### src/rtl/display_share_arbiter.sv
// rtl/display_share_arbiter.sv - round-robin display owner arbiter with minimum dwell
// Optional: DISP_ARB_PRIORITY_EN makes requester 0 urgent (preempts, never dwell-displaced).
module display_share_arbiter #(
    parameter int NREQ        = 4,
    parameter int DIGITS      = 4,
    parameter int HOLD_CYCLES = 50000000
) (
    input  logic                              clk,
    input  logic                              rst,
    input  logic [NREQ-1:0]                   req,
    input  logic [NREQ*DIGITS*4-1:0]          req_val,
    output logic [NREQ-1:0]                   gnt,
    output logic [DIGITS*4-1:0]               disp_val,
    output logic                              disp_valid,
    output logic [((NREQ>1)?$clog2(NREQ):1)-1:0] disp_owner
);
    localparam int W  = DIGITS * 4;
    localparam int OW = (NREQ > 1) ? $clog2(NREQ) : 1;
    localparam int CW = (HOLD_CYCLES > 1) ? $clog2(HOLD_CYCLES + 1) : 1;
    localparam logic [CW-1:0] CNT_MAX = CW'(HOLD_CYCLES - 1);
`ifdef DISP_ARB_PRIORITY_EN
    localparam bit PRIO = 1'b1;
`else
    localparam bit PRIO = 1'b0;
`endif

    typedef enum logic {IDLE, OWN} state_t;

    state_t          state, state_nxt;
    logic [CW-1:0]   cnt, cnt_nxt;
    logic [OW-1:0]   rr_ptr, rr_nxt, owner_inc, owner_nxt, win_idx;
    logic [NREQ-1:0] gnt_nxt, others;
    logic [W-1:0]    val_nxt;
    logic            valid_nxt, do_grant;
    logic [OW:0]     pick_idle, pick_next;
    logic [W-1:0]    vals [NREQ];

    for (genvar k = 0; k < NREQ; k++) begin : g_slice
        assign vals[k] = req_val[k*W +: W];
    end

    // Returns {found, index} of the first set bit at or after start, wrapping.
    function automatic logic [OW:0] rr_pick(input logic [NREQ-1:0] r, input logic [OW-1:0] start);
        logic [OW:0]   res;
        logic [OW-1:0] k;
        res = '0;
        for (int i = NREQ - 1; i >= 0; i--) begin
            k = OW'((int'(start) + i) % NREQ);
            if (r[k]) res = {1'b1, k};
        end
        return res;
    endfunction

    assign owner_inc = (disp_owner == OW'(NREQ - 1)) ? '0 : disp_owner + 1'b1;
    assign others    = req & ~gnt;
    assign pick_idle = rr_pick(req, rr_ptr);
    assign pick_next = rr_pick(others, owner_inc);

    always_comb begin
        state_nxt = state;
        cnt_nxt   = cnt;
        rr_nxt    = rr_ptr;
        gnt_nxt   = gnt;
        owner_nxt = disp_owner;
        valid_nxt = disp_valid;
        val_nxt   = disp_val;
        do_grant  = 1'b0;
        win_idx   = '0;
        case (state)
            IDLE: begin
                if (PRIO && req[0]) begin
                    do_grant = 1'b1;
                end else if (|req) begin
                    do_grant = 1'b1;
                    win_idx  = pick_idle[OW-1:0];
                end
            end
            OWN: begin
                if (PRIO && req[0] && disp_owner != '0) begin
                    // Preemption leaves the pointer alone unless the owner also left.
                    do_grant = 1'b1;
                    if (!req[disp_owner]) rr_nxt = owner_inc;
                end else if (!req[disp_owner]) begin
                    rr_nxt = owner_inc;
                    if (pick_next[OW]) begin
                        do_grant = 1'b1;
                        win_idx  = pick_next[OW-1:0];
                    end else begin
                        state_nxt = IDLE;
                        gnt_nxt   = '0;
                        valid_nxt = 1'b0;
                    end
                end else if (cnt == CNT_MAX && |others && !(PRIO && disp_owner == '0)) begin
                    do_grant = 1'b1;
                    win_idx  = pick_next[OW-1:0];
                    rr_nxt   = owner_inc;
                end else begin
                    val_nxt = vals[disp_owner];
                    if (cnt != CNT_MAX) cnt_nxt = cnt + 1'b1;
                end
            end
            default: state_nxt = IDLE;
        endcase
        if (do_grant) begin
            state_nxt = OWN;
            gnt_nxt   = NREQ'(1) << win_idx;
            owner_nxt = win_idx;
            valid_nxt = 1'b1;
            val_nxt   = vals[win_idx];
            cnt_nxt   = '0;
        end
    end

    always_ff @(posedge clk) begin
        if (rst) begin
            state      <= IDLE;
            cnt        <= '0;
            rr_ptr     <= '0;
            gnt        <= '0;
            disp_owner <= '0;
            disp_valid <= 1'b0;
            disp_val   <= '0;
        end else begin
            state      <= state_nxt;
            cnt        <= cnt_nxt;
            rr_ptr     <= rr_nxt;
            gnt        <= gnt_nxt;
            disp_owner <= owner_nxt;
            disp_valid <= valid_nxt;
            disp_val   <= val_nxt;
        end
    end
endmodule

### config.mk
export PLATFORM = asap7
export DESIGN_NAME = display_share_arbiter
export DESIGN_NICKNAME = d
export VERILOG_FILES = /design/src/rtl/display_share_arbiter.sv
export SDC_FILE = /design/constraint.sdc
export NUM_CORES = 1
export LEC_CHECK = 0
export ABC_CLOCK_PERIOD_IN_PS = 490
export CAP_MARGIN = 10
export CORE_MARGIN = 1.5
export CORE_UTILIZATION = 40
export CORNER = TC
export DETAILED_ROUTE_END_ITERATION = 8
export DONT_BUFFER_PORTS = 1
export PLACE_DENSITY = 0.67
export SLEW_MARGIN = 10
export SYNTH_ARGS = -nofsm -noshare
export SYNTH_HDL_FRONTEND = slang
export SYNTH_SLANG_ARGS = --single-unit
### constraint.sdc
# times in ps, capacitances in fF
create_clock -name clk -period 490 [get_ports clk]
set_clock_uncertainty 10 [all_clocks]
set_input_delay 24.5 -clock clk [delete_from_list [all_inputs] [get_ports clk]]
set_output_delay 24.5 -clock clk [all_outputs]
set_load 2 [all_outputs]
Word-level counts from Yosys, hierarchy flattened
Cells that the tools add are included.

Output and inout port bits: 23. Register bits after elaboration: 52. Input bits: 70.

Add/subtract/negate cells: 8. Bitwise operators: 6. Equality and inequality tests: 7. Reduce and logical (&&, ||, !) cells: 10. Magnitude comparators: 11. Mux-type cells: 60. Shift-type cells: 1.

Operators by type and width (count): 16-bit 2-to-1 mux (8); 16-bit binary-select mux with 2-bit select (2); 2-bit by 3-bit less-than comparator with 1-bit output (second input constant) (9); 26-bit by 1-bit adder with 26-bit output (second input constant) (1); 26-bit equality test (second input constant) (1); 26-bit != test (second input constant) (1); 2-bit 2-to-1 mux (11); 1-bit 2-to-1 mux (20); 1-bit binary-select mux with 2-bit select (9); 4-bit 2-to-1 mux (4); 3-bit 2-to-1 mux (4); 2-bit adder (second input constant) (4); 4-bit OR reduction (2); 2-bit by 1-bit adder with 2-bit output (second input constant) (3); 3-bit >= comparator (second input constant) (2); 2-bit != test (second input constant) (3); 2-bit inverter with 3-bit output (2); 3-bit AND reduction (2); 4-bit bitwise AND (1); 4-bit inverter (1); 2-bit case mux with 2 select lines (1); 4-bit AND reduction (1); 2-bit nonzero test (2); 1-bit by 2-bit left shift with 4-bit output (first input constant) (1); other kinds (7) (8).

Longest topological paths before layout
Gate-level depths: netlist (run 1).

Depth in word-level cells: 17. Depth in mapped cells: 12. Mapped depth without buffers: 8.

Worst setup path after synthesis (run 1)
OpenSTA, ideal clock, no wires.

Kind: register to register. Start: register cnt[5]. End: register cnt[22]. Arrival time: 387.3 ps. Setup slack: 77.9 ps. Data required time: 465.2 ps. Setup time: 14.8 ps. Buffers on the path: 0. Cell stages (with the launch flop): 8. Path through: DFFHQNx1 -> OR5x1 -> OR5x1 -> OR5x1 -> OR3x2 -> OR3x1 -> XOR2x2 -> AND2x4.

Word-level cells in the longest chain between the ends: 6. Elaborated cells on any way between the ends: 10. Those cells by class: add/sub: 1; eq/ne: 2; mux: 3; bitwise: 1; reduce/logical: 3.

Ends and longest elaborated chain: start: declaration (line 30) `logic [CW-1:0] cnt, cnt_nxt;`; start signal: assignment (line 125) `cnt <= cnt_nxt;`; 26-bit equality test (line 93) `end else if (cnt == CNT_MAX && |others && !(PRIO && disp_owner == '0)) begin`; 1-bit logical AND (line 93); 1-bit 2-to-1 mux (line 93); 1-bit 2-to-1 mux (line 83) `end else if (!req[disp_owner]) begin`; 1-bit case mux with 2 select lines (line 69) `case (state)`; 2-bit OR reduction (no source line).

Several ways; a longest one is shown, not always the timed one. A chain may end at the register's enable or synchronous reset.

Final worst setup path (run 1)
Start: register cnt[5]. End: register disp_val[0].

Word-level cells in the longest chain between the ends: 10. Elaborated cells on any way between the ends: 17. Those cells by class: eq/ne: 2; mux: 10; bitwise: 1; reduce/logical: 4.

Ends and longest elaborated chain: 26-bit equality test * (line 93); 1-bit logical AND * (line 93); 2-bit 2-to-1 mux (line 93); 2-bit 2-to-1 mux (line 83); 2-bit case mux with 2 select lines (line 69); 2-bit inverter with 3-bit output (implied by the code) (line 109) `val_nxt = vals[win_idx];`; 16-bit binary-select mux with 2-bit select (line 109); 16-bit 2-to-1 mux (implied by the code) (2 in series) (line 109); 16-bit 2-to-1 mux (line 104) `if (do_grant) begin`; end signal: assignment (line 130) `disp_val <= val_nxt;`; end: declaration (line 13) `output logic [DIGITS*4-1:0] disp_val,`.

Every way passes the cells marked *; elsewhere a longest branch is shown, timed or not. The select of a mux whose other input is x is not followed.

==> impl_metrics.env, run 1 <==
export IMPL_rsz0062_at_grt="no"
export IMPL_end_kind="flop"
export IMPL_crit_slowest_cell="OR5x1"
export IMPL_combPwrFrac=0.489
export IMPL_crit_type="flop to flop"
export IMPL_ys_top_cells_by_area="DFFHQNx1, AOI21x1, AND3x1"
export IMPL_setup_viol=0
export IMPL_switchingPower_mw=0.1868
export IMPL_synth_distinct_cells=34
export IMPL_p_per_area_nw_per_um2=7872
export IMPL_h_tree_depth=2
export IMPL_crit_cells=10
export IMPL_dieArea_sq_um=227.3
export IMPL_hp_class="input port to flop"
export IMPL_max_freq_ghz=2.153
export IMPL_peakVddDrop_uv=2167
export IMPL_fin_nets=583
export IMPL_netlist_area_leader_share=0.2599
export IMPL_m3_length_um=657
export IMPL_worst_hold_startpoint="req_val[30]"
export IMPL_wire_per_inst_um=2.434
export IMPL_required_ps=540
export IMPL_clock_sinks=52
export IMPL_leakage_nw=48.73
export IMPL_drive_above_1_share=0.2646
export IMPL_tns_ps=0
export IMPL_nFillCells=712
export IMPL_multi_input_area_sq_um=37.57
export IMPL_viasPerCell=8.332
export IMPL_grtUsageTotal=0.07443
export IMPL_grt_max_degree=45
export IMPL_syn_avg_cell_area_sq_um=0.1149
export IMPL_outcome="completed"
export IMPL_fin_crit_sh=0.9480
export IMPL_clkTransAtPathRegs_ps=31
export IMPL_die_h_um=15.08
export IMPL_drv_cap=0
export IMPL_path_cells="OR5x1 > NOR2x1 > AND4x1 > OAI21x1 > OA21x2 > BUFx6f > AND3x1 > OR4x1 > AO32x1 > BUFx2"
export IMPL_start_util=0.4079
export IMPL_cts_repair_resized=0
export IMPL_place_gp_congestion=0.5593
export IMPL_crit_arrival_ps=515
export IMPL_core_area_sq_um=143.1
export IMPL_reg2reg_depth=10
export IMPL_path_max_fanout=33
export IMPL_drt_iter0_markers=152
export IMPL_setup_worst_path_start_class="flop"
export IMPL_preCtsSetupSlack_ps=56.04
export IMPL_slew_violations=0
export IMPL_syn_cell_area_sq_um=58.35
export IMPL_num_rows=44
export IMPL_synth_async_reset_ratio=0
export IMPL_m2_length_um=484
export IMPL_hold_viol=0
export IMPL_setup_ws_ps=25.49
export IMPL_fin_crit_ps=464.5
export IMPL_ys_ff_latch=52
export IMPL_io_buffer_count=0
export IMPL_worst_pin_slew_ps=178.5
export IMPL_clockPowerShare=0.177
export IMPL_r2r_start="cnt[5]$_SDFFE_PP0P_"
export IMPL_remaining_drc_errors=0
export IMPL_crit_start="cnt[5]$_SDFFE_PP0P_"
export IMPL_r2r_end="disp_val[0]$_SDFFE_PP0P_"
export IMPL_synth_cells=508
export IMPL_ant_nets=0
export IMPL_routed_wirelength_um=1465
export IMPL_cts_setup_buffers=0
export IMPL_die_w_um=15.08
export IMPL_path_delay_family="simple AND/OR/NAND/NOR gates"
export IMPL_clockRootBuffer="BUFx4"
export IMPL_diodes=0
export IMPL_cts_tree="built"
export IMPL_grt_pass1_vias=4438
export IMPL_io_pins=93
export IMPL_p_seq_frac=0.334
export IMPL_cp_num_buf_inv=2
export IMPL_wl_m4_um=198
export IMPL_yosysSeqAreaShare=0.2599
export IMPL_clk_latency_ps=61
export IMPL_overflow=0
export IMPL_synthFlopType="DFFHQNx1"
export IMPL_hpwlAfterDp_um=1048
export IMPL_seq_area_sq_um=15.18
export IMPL_switching_share=0.3848
export IMPL_internal_power_mw=0.2986
export IMPL_hold_end="disp_val[14]$_SDFFE_PP0P_"
export IMPL_vias=5016
export IMPL_critical_path_max_stage_delay_ps=70
export IMPL_r2r_slack_ps=25
export IMPL_grt_pass1_wl_um=2209
export IMPL_ys_warn_count=1
export IMPL_hold_depth=3
export IMPL_synth_area_leader_cell="DFFHQNx1"
export IMPL_numCtsBuffers=5
export IMPL_dr_pass1_iters=4
export IMPL_synth_nets=578
export IMPL_max_slew_margin=0.4422
export IMPL_clock_path_buffers=2
export IMPL_syn2layout_area_growth_pct=5.672
-- cell usage in the layout, fill, tap and decap left out, types with 9 or more instances in the layout --
cell type  instances
BUFx2             29
AO32x1            21
INVx1             50
NAND2x1           34
OR2x2              9
AO21x1            27
OA211x2           28
AOI21x1           45
BUFx3              9
AND3x1            51
AND2x2            34
DFFHQNx1          51
OR3x1             23
OAI21x1           29
OR4x1             22
XOR2x2             9
-- cell families after synthesis --
logic type                count (synthesis)  share of synthesized area
and+or+nand+nor                         192                     0.3008
AOI/OAI and AO/OA                       163                     0.3153
buffers and inverters                    91                    0.09620
DFF                                      52                     0.2599
xor gates and xnor gates                 10                    0.02774
-- cell type report --
class	instances	share of cell area
sequential	52	0.2462
inverter	51	0.03642
tap	88	0.04162
clock buffer	7	0.01655
clock inverter	1	0.001655
timing repair buffer	38	0.04824
multi-input combinational	365	0.6094
-- Yosys cell counts (6+ instances only) --
| cell | count |
|---|---|
| AND2x2 | 34 |
| AND3x1 | 51 |
| AO21x1 | 27 |
| AO32x1 | 21 |
| AOI21x1 | 45 |
| BUFx2 | 29 |
| DFFHQNx1 | 52 |
| INVx1 | 50 |
| NAND2x1 | 34 |
| NOR2x1 | 6 |
| OA211x2 | 28 |
| OAI21x1 | 29 |
| OR2x2 | 9 |
| OR3x1 | 23 |
| OR4x1 | 22 |
| OR5x1 | 6 |
| XOR2x2 | 9 |
-- worst max-delay path by stage --
stage                                    end  slack [ps]
CTS                 disp_val[0]$_SDFFE_PP0P_          36
global placement        cnt[22]$_SDFFE_PP0P_          61
finish              disp_val[0]$_SDFFE_PP0P_          25
global route        disp_val[0]$_SDFFE_PP0P_          19
detailed placement      cnt[22]$_SDFFE_PP0P_          56
floorplan               cnt[22]$_SDFFE_PP0P_          78
-- worst min-delay path: cells and delay by family --
family	cells	cell delay, ps
AND/OR/NAND/NOR	2	44
AO/OA/AOI/OAI	1	20
-- metrics by stage --
stage,cells,cell area (sq um),total power [mW],utilization,hold slack (ps)
finish,602,61.66,0.4854,0.4310,0.4579
detailed placement,566,58.50,0.3972,0.4089,7.864
global route,602,61.66,0.5009,0.4310,0.4030
CTS,598,61.37,0.4842,0.4290,0.1116
floorplan,508,58.35,0.3860,-,10.19
global placement,566,58.50,0.3943,0.4089,8.170
-- flip-flops by register name (all words and copies together), names as in the netlist --
register and cells:
disp_owner 2, rr_ptr 2, state 1, cnt 26, disp_valid 1, gnt 4, disp_val 16
-- metal layers --
metal,vias up,GRT usage,part of all wire
M6,0,0,0
M3,433,0.1412,0.45
M2,2670,0.1548,0.33
M4,85,0.03136,0.14
M7,-,0,0
M1,1828,-,-
M5,0,0.03700,0.085
-- power groups by stage --
stage / registers [mW] / clock network [mW] / logic [mW]
CTS: 0.162 / 0.0862 / 0.236
finish: 0.162 / 0.0858 / 0.238
detailed placement: 0.168 / 0 / 0.229
floorplan: 0.163 / 0 / 0.223
global route: 0.163 / 0.0902 / 0.248
global placement: 0.168 / 0 / 0.227
-- what timing repair did --
action,4_1_cts,5_1_grt
hold buffers,24,4
setup endpoints to repair,0,0
hold endpoints to repair,18,4
(Power assumes the default switching activity.)
==> run 2: changes to the inputs <==
--- a/config.mk
+++ b/config.mk
@@ -5,6 +5,7 @@
 export SDC_FILE = /design/constraint.sdc
 export NUM_CORES = 1
 export LEC_CHECK = 0
+export ABC_AREA = 1
 export ABC_CLOCK_PERIOD_IN_PS = 490
 export CAP_MARGIN = 10
 export CORE_MARGIN = 1.5
@@ -13,6 +14,7 @@
 export DETAILED_ROUTE_END_ITERATION = 8
 export DONT_BUFFER_PORTS = 1
 export PLACE_DENSITY = 0.67
+export REMOVE_ABC_BUFFERS = 1
 export SLEW_MARGIN = 10
 export SYNTH_ARGS = -nofsm -noshare
 export SYNTH_HDL_FRONTEND = slang
==> impl_metrics.env, run 2 <==
export IMPL_overflow=0
export IMPL_syn2layout_area_growth_pct=11.34
export IMPL_synth_distinct_cells=38
export IMPL_worst_pin_slew_ps=135.7
export IMPL_routed_wirelength_um=1726
export IMPL_fin_crit_sh=0.9625
export IMPL_drt_iter0_markers=78
export IMPL_fin_crit_ps=471.6
export IMPL_postLayoutCellArea_sq_um=82.48
export IMPL_grt_max_degree=28
export IMPL_diodes=0
export IMPL_rsz0062_at_grt="no"
export IMPL_cts_tree="built"
export IMPL_remaining_drc_errors=0
export IMPL_clk_latency_ps=64
export IMPL_m2_length_um=586
export IMPL_m3_length_um=853
export IMPL_io_pins=93
export IMPL_dieArea_sq_um=275.8
export IMPL_ys_warn_count=1
export IMPL_crit_type="flop to flop"
export IMPL_num_rows=49
export IMPL_wl_m4_um=238
export IMPL_clkTransAtPathRegs_ps=34
export IMPL_hold_viol=0
export IMPL_seq_area_sq_um=15.18
export IMPL_crit_arrival_ps=512
export IMPL_grtUsageTotal=0.07439
export IMPL_numCtsBuffers=5
export IMPL_path_max_fanout=9
export IMPL_top_regs="cnt: 26 flops, disp_val: 16 flops, gnt: 4 flops"
export IMPL_final_cell_mix="INVx1, NAND2x1, BUFx2"
export IMPL_synthFlopType="DFFHQNx1"
export IMPL_setup_worst_path_start_class="flop"
export IMPL_start_util=0.4131
export IMPL_yosys_cell_count_top_type="INVx1"
export IMPL_yosysSeqAreaShare=0.2047
export IMPL_clockRootBuffer="BUFx4"
export IMPL_holdWs_ps=4.034
export IMPL_die_w_um=16.61
export IMPL_die_h_um=16.61
export IMPL_max_freq_ghz=2.120
export IMPL_io_buffer_count=0
export IMPL_vias=5852
export IMPL_fin_nets=838
export IMPL_synth_cells=693
export IMPL_grt_pass1_wl_um=2697
export IMPL_place_inst=771
export IMPL_placed_cell_area_sq_um=74.85
export IMPL_h_tree_depth=2
export IMPL_core_area_sq_um=179.3
export IMPL_hp_class="input port to flop"
export IMPL_drv_cap=0
export IMPL_multi_input_area_sq_um=49.63
export IMPL_hpwlAfterDp_um=1262
export IMPL_netlist_area_leader_share=0.2047
export IMPL_clock_sinks=52
export IMPL_grt_pass1_vias=5405
export IMPL_clock_path_buffers=2
export IMPL_slew_violations=0
export IMPL_instances_no_fill=867
export IMPL_regMostFlops="cnt"
export IMPL_outcome="completed"
export IMPL_required_ps=531
export IMPL_yosys_top_cells_count="INVx1, NAND2x1, NOR2x1, OAI21x1"
export IMPL_drive_above_1_share=0.2419
export IMPL_ant_nets=0
export IMPL_end_kind="flop"
export IMPL_syn_avg_cell_area_sq_um=0.1069
export IMPL_place_gp_congestion=0.5621
export IMPL_synth_async_reset_ratio=0
export IMPL_viasPerCell=6.750
export IMPL_setup_viol=0
export IMPL_synth_area_leader_cell="DFFHQNx1"
export IMPL_syn_cell_area_sq_um=74.08
export IMPL_peakVddDrop_uv=3029
export IMPL_ys_top_cells_by_area="DFFHQNx1, NAND2x1, OAI21x1"
export IMPL_wire_per_inst_um=1.991
export IMPL_p_per_area_nw_per_um2=8633
export IMPL_ys_ff_latch=52
export IMPL_nFillCells=948
export IMPL_dr_pass1_iters=4
export IMPL_final_common_cell="INVx1"
export IMPL_leakage_nw=64.68
export IMPL_largest_reg_flops=26
export IMPL_max_slew_margin=0.5760
==> run 2: cell types whose count changed in the layout (fill, tap and decap cells not counted), moves of 22 or more <==
cell,change
NAND2x1,+73
OA21x2,+22
OA211x2,-27
AND3x1,-30
BUFx2,+56
INVx1,+77
OAI21x1,+42
NOR2x1,+65
==> run 2: report_power, final <==
group          internal [mW]  total, mW  switching, mW
combinational          0.178      0.451          0.274
clock                 0.0413     0.0891         0.0478
sequential             0.156      0.172         0.0158
==> run 2: cells by family (layout without fill, tap and decap cells) <==
kind of cell | count (synthesis) | after routing | share of synthesized area
AO/OA/AOI/OAI | 211 | 211 | 0.3308
buffers and inverters | 167 | 243 | 0.1254
XOR/XNOR | 8 | 8 | 0.01732
flip-flops | 52 | 52 | 0.2047
AND/OR/NAND/NOR | 255 | 255 | 0.3218
==> run 2: worst max-delay path, cell delays in order, from the launching register on <==
cell,delay (ps)
DFFHQNx2,86
BUFx3,32
AOI21x1,19
INVx1,19
NAND2x1,25
NOR2x1,22
NOR2x1,17
AOI21x1,17
NOR2x1,16
OAI21x1,30
BUFx3,42
NOR2x1,16
OAI21x1,11
BUFx2,24
NAND2x1,9
BUFx2,20
OAI21x1,9
BUFx2,21
NAND2x1,9
==> run 2: layout make-up <==
cell class                 count  share of cell area
clock buffer                   6             0.01149
clock inverter                 2            0.002298
inverter                     133             0.07177
multi-input combinational    474              0.6017
sequential                    52              0.1840
tap                           98             0.03465
timing repair buffer         102             0.09404
==> run 2: repair_timing <==
item / in CTS / in global routing
setup buffers: 0 / 3
gates resized for setup: 0 / 2
endpoints found under the setup margin: 0 / 16
endpoints found under the hold margin: 25 / 0
hold buffers: 85 / 0
==> run 2: layer usage <==
| metal | global-route usage | share of wire |
|---|---|---|
| M2 | 0.1479 | 0.34 |
| M3 | 0.1530 | 0.49 |
| M4 | 0.04498 | 0.14 |
| M5 | 0.01520 | 0.028 |
| M6 | 0 | 0 |
| M7 | 0 | 0 |
==> run 2: metrics by stage <==
step                total power, mW  worst slack (ps)  TNS, ps    util
finish                       0.7121             18.39        0  0.4600
CTS                          0.7074             6.662        0  0.4583
detailed placement           0.5720             42.21        0  0.4174
floorplan                    0.5187            -103.4    -1679       -
global placement             0.5721             47.81        0  0.4174
global route                 0.7380             1.876        0  0.4600
==> run 2: final timing paths <==
check                              from                        to  slack (ps)  depth (start not counted)
max          disp_owner[0]$_SDFFE_PP0P_  disp_val[2]$_SDFFE_PP0P_          18                         18
min reg2reg         cnt[3]$_SDFFE_PP0P_       cnt[3]$_SDFFE_PP0P_          51                          1
max reg2reg  disp_owner[0]$_SDFFE_PP0P_  disp_val[2]$_SDFFE_PP0P_          18                         18
min                         req_val[48]  disp_val[0]$_SDFFE_PP0P_           4                          5
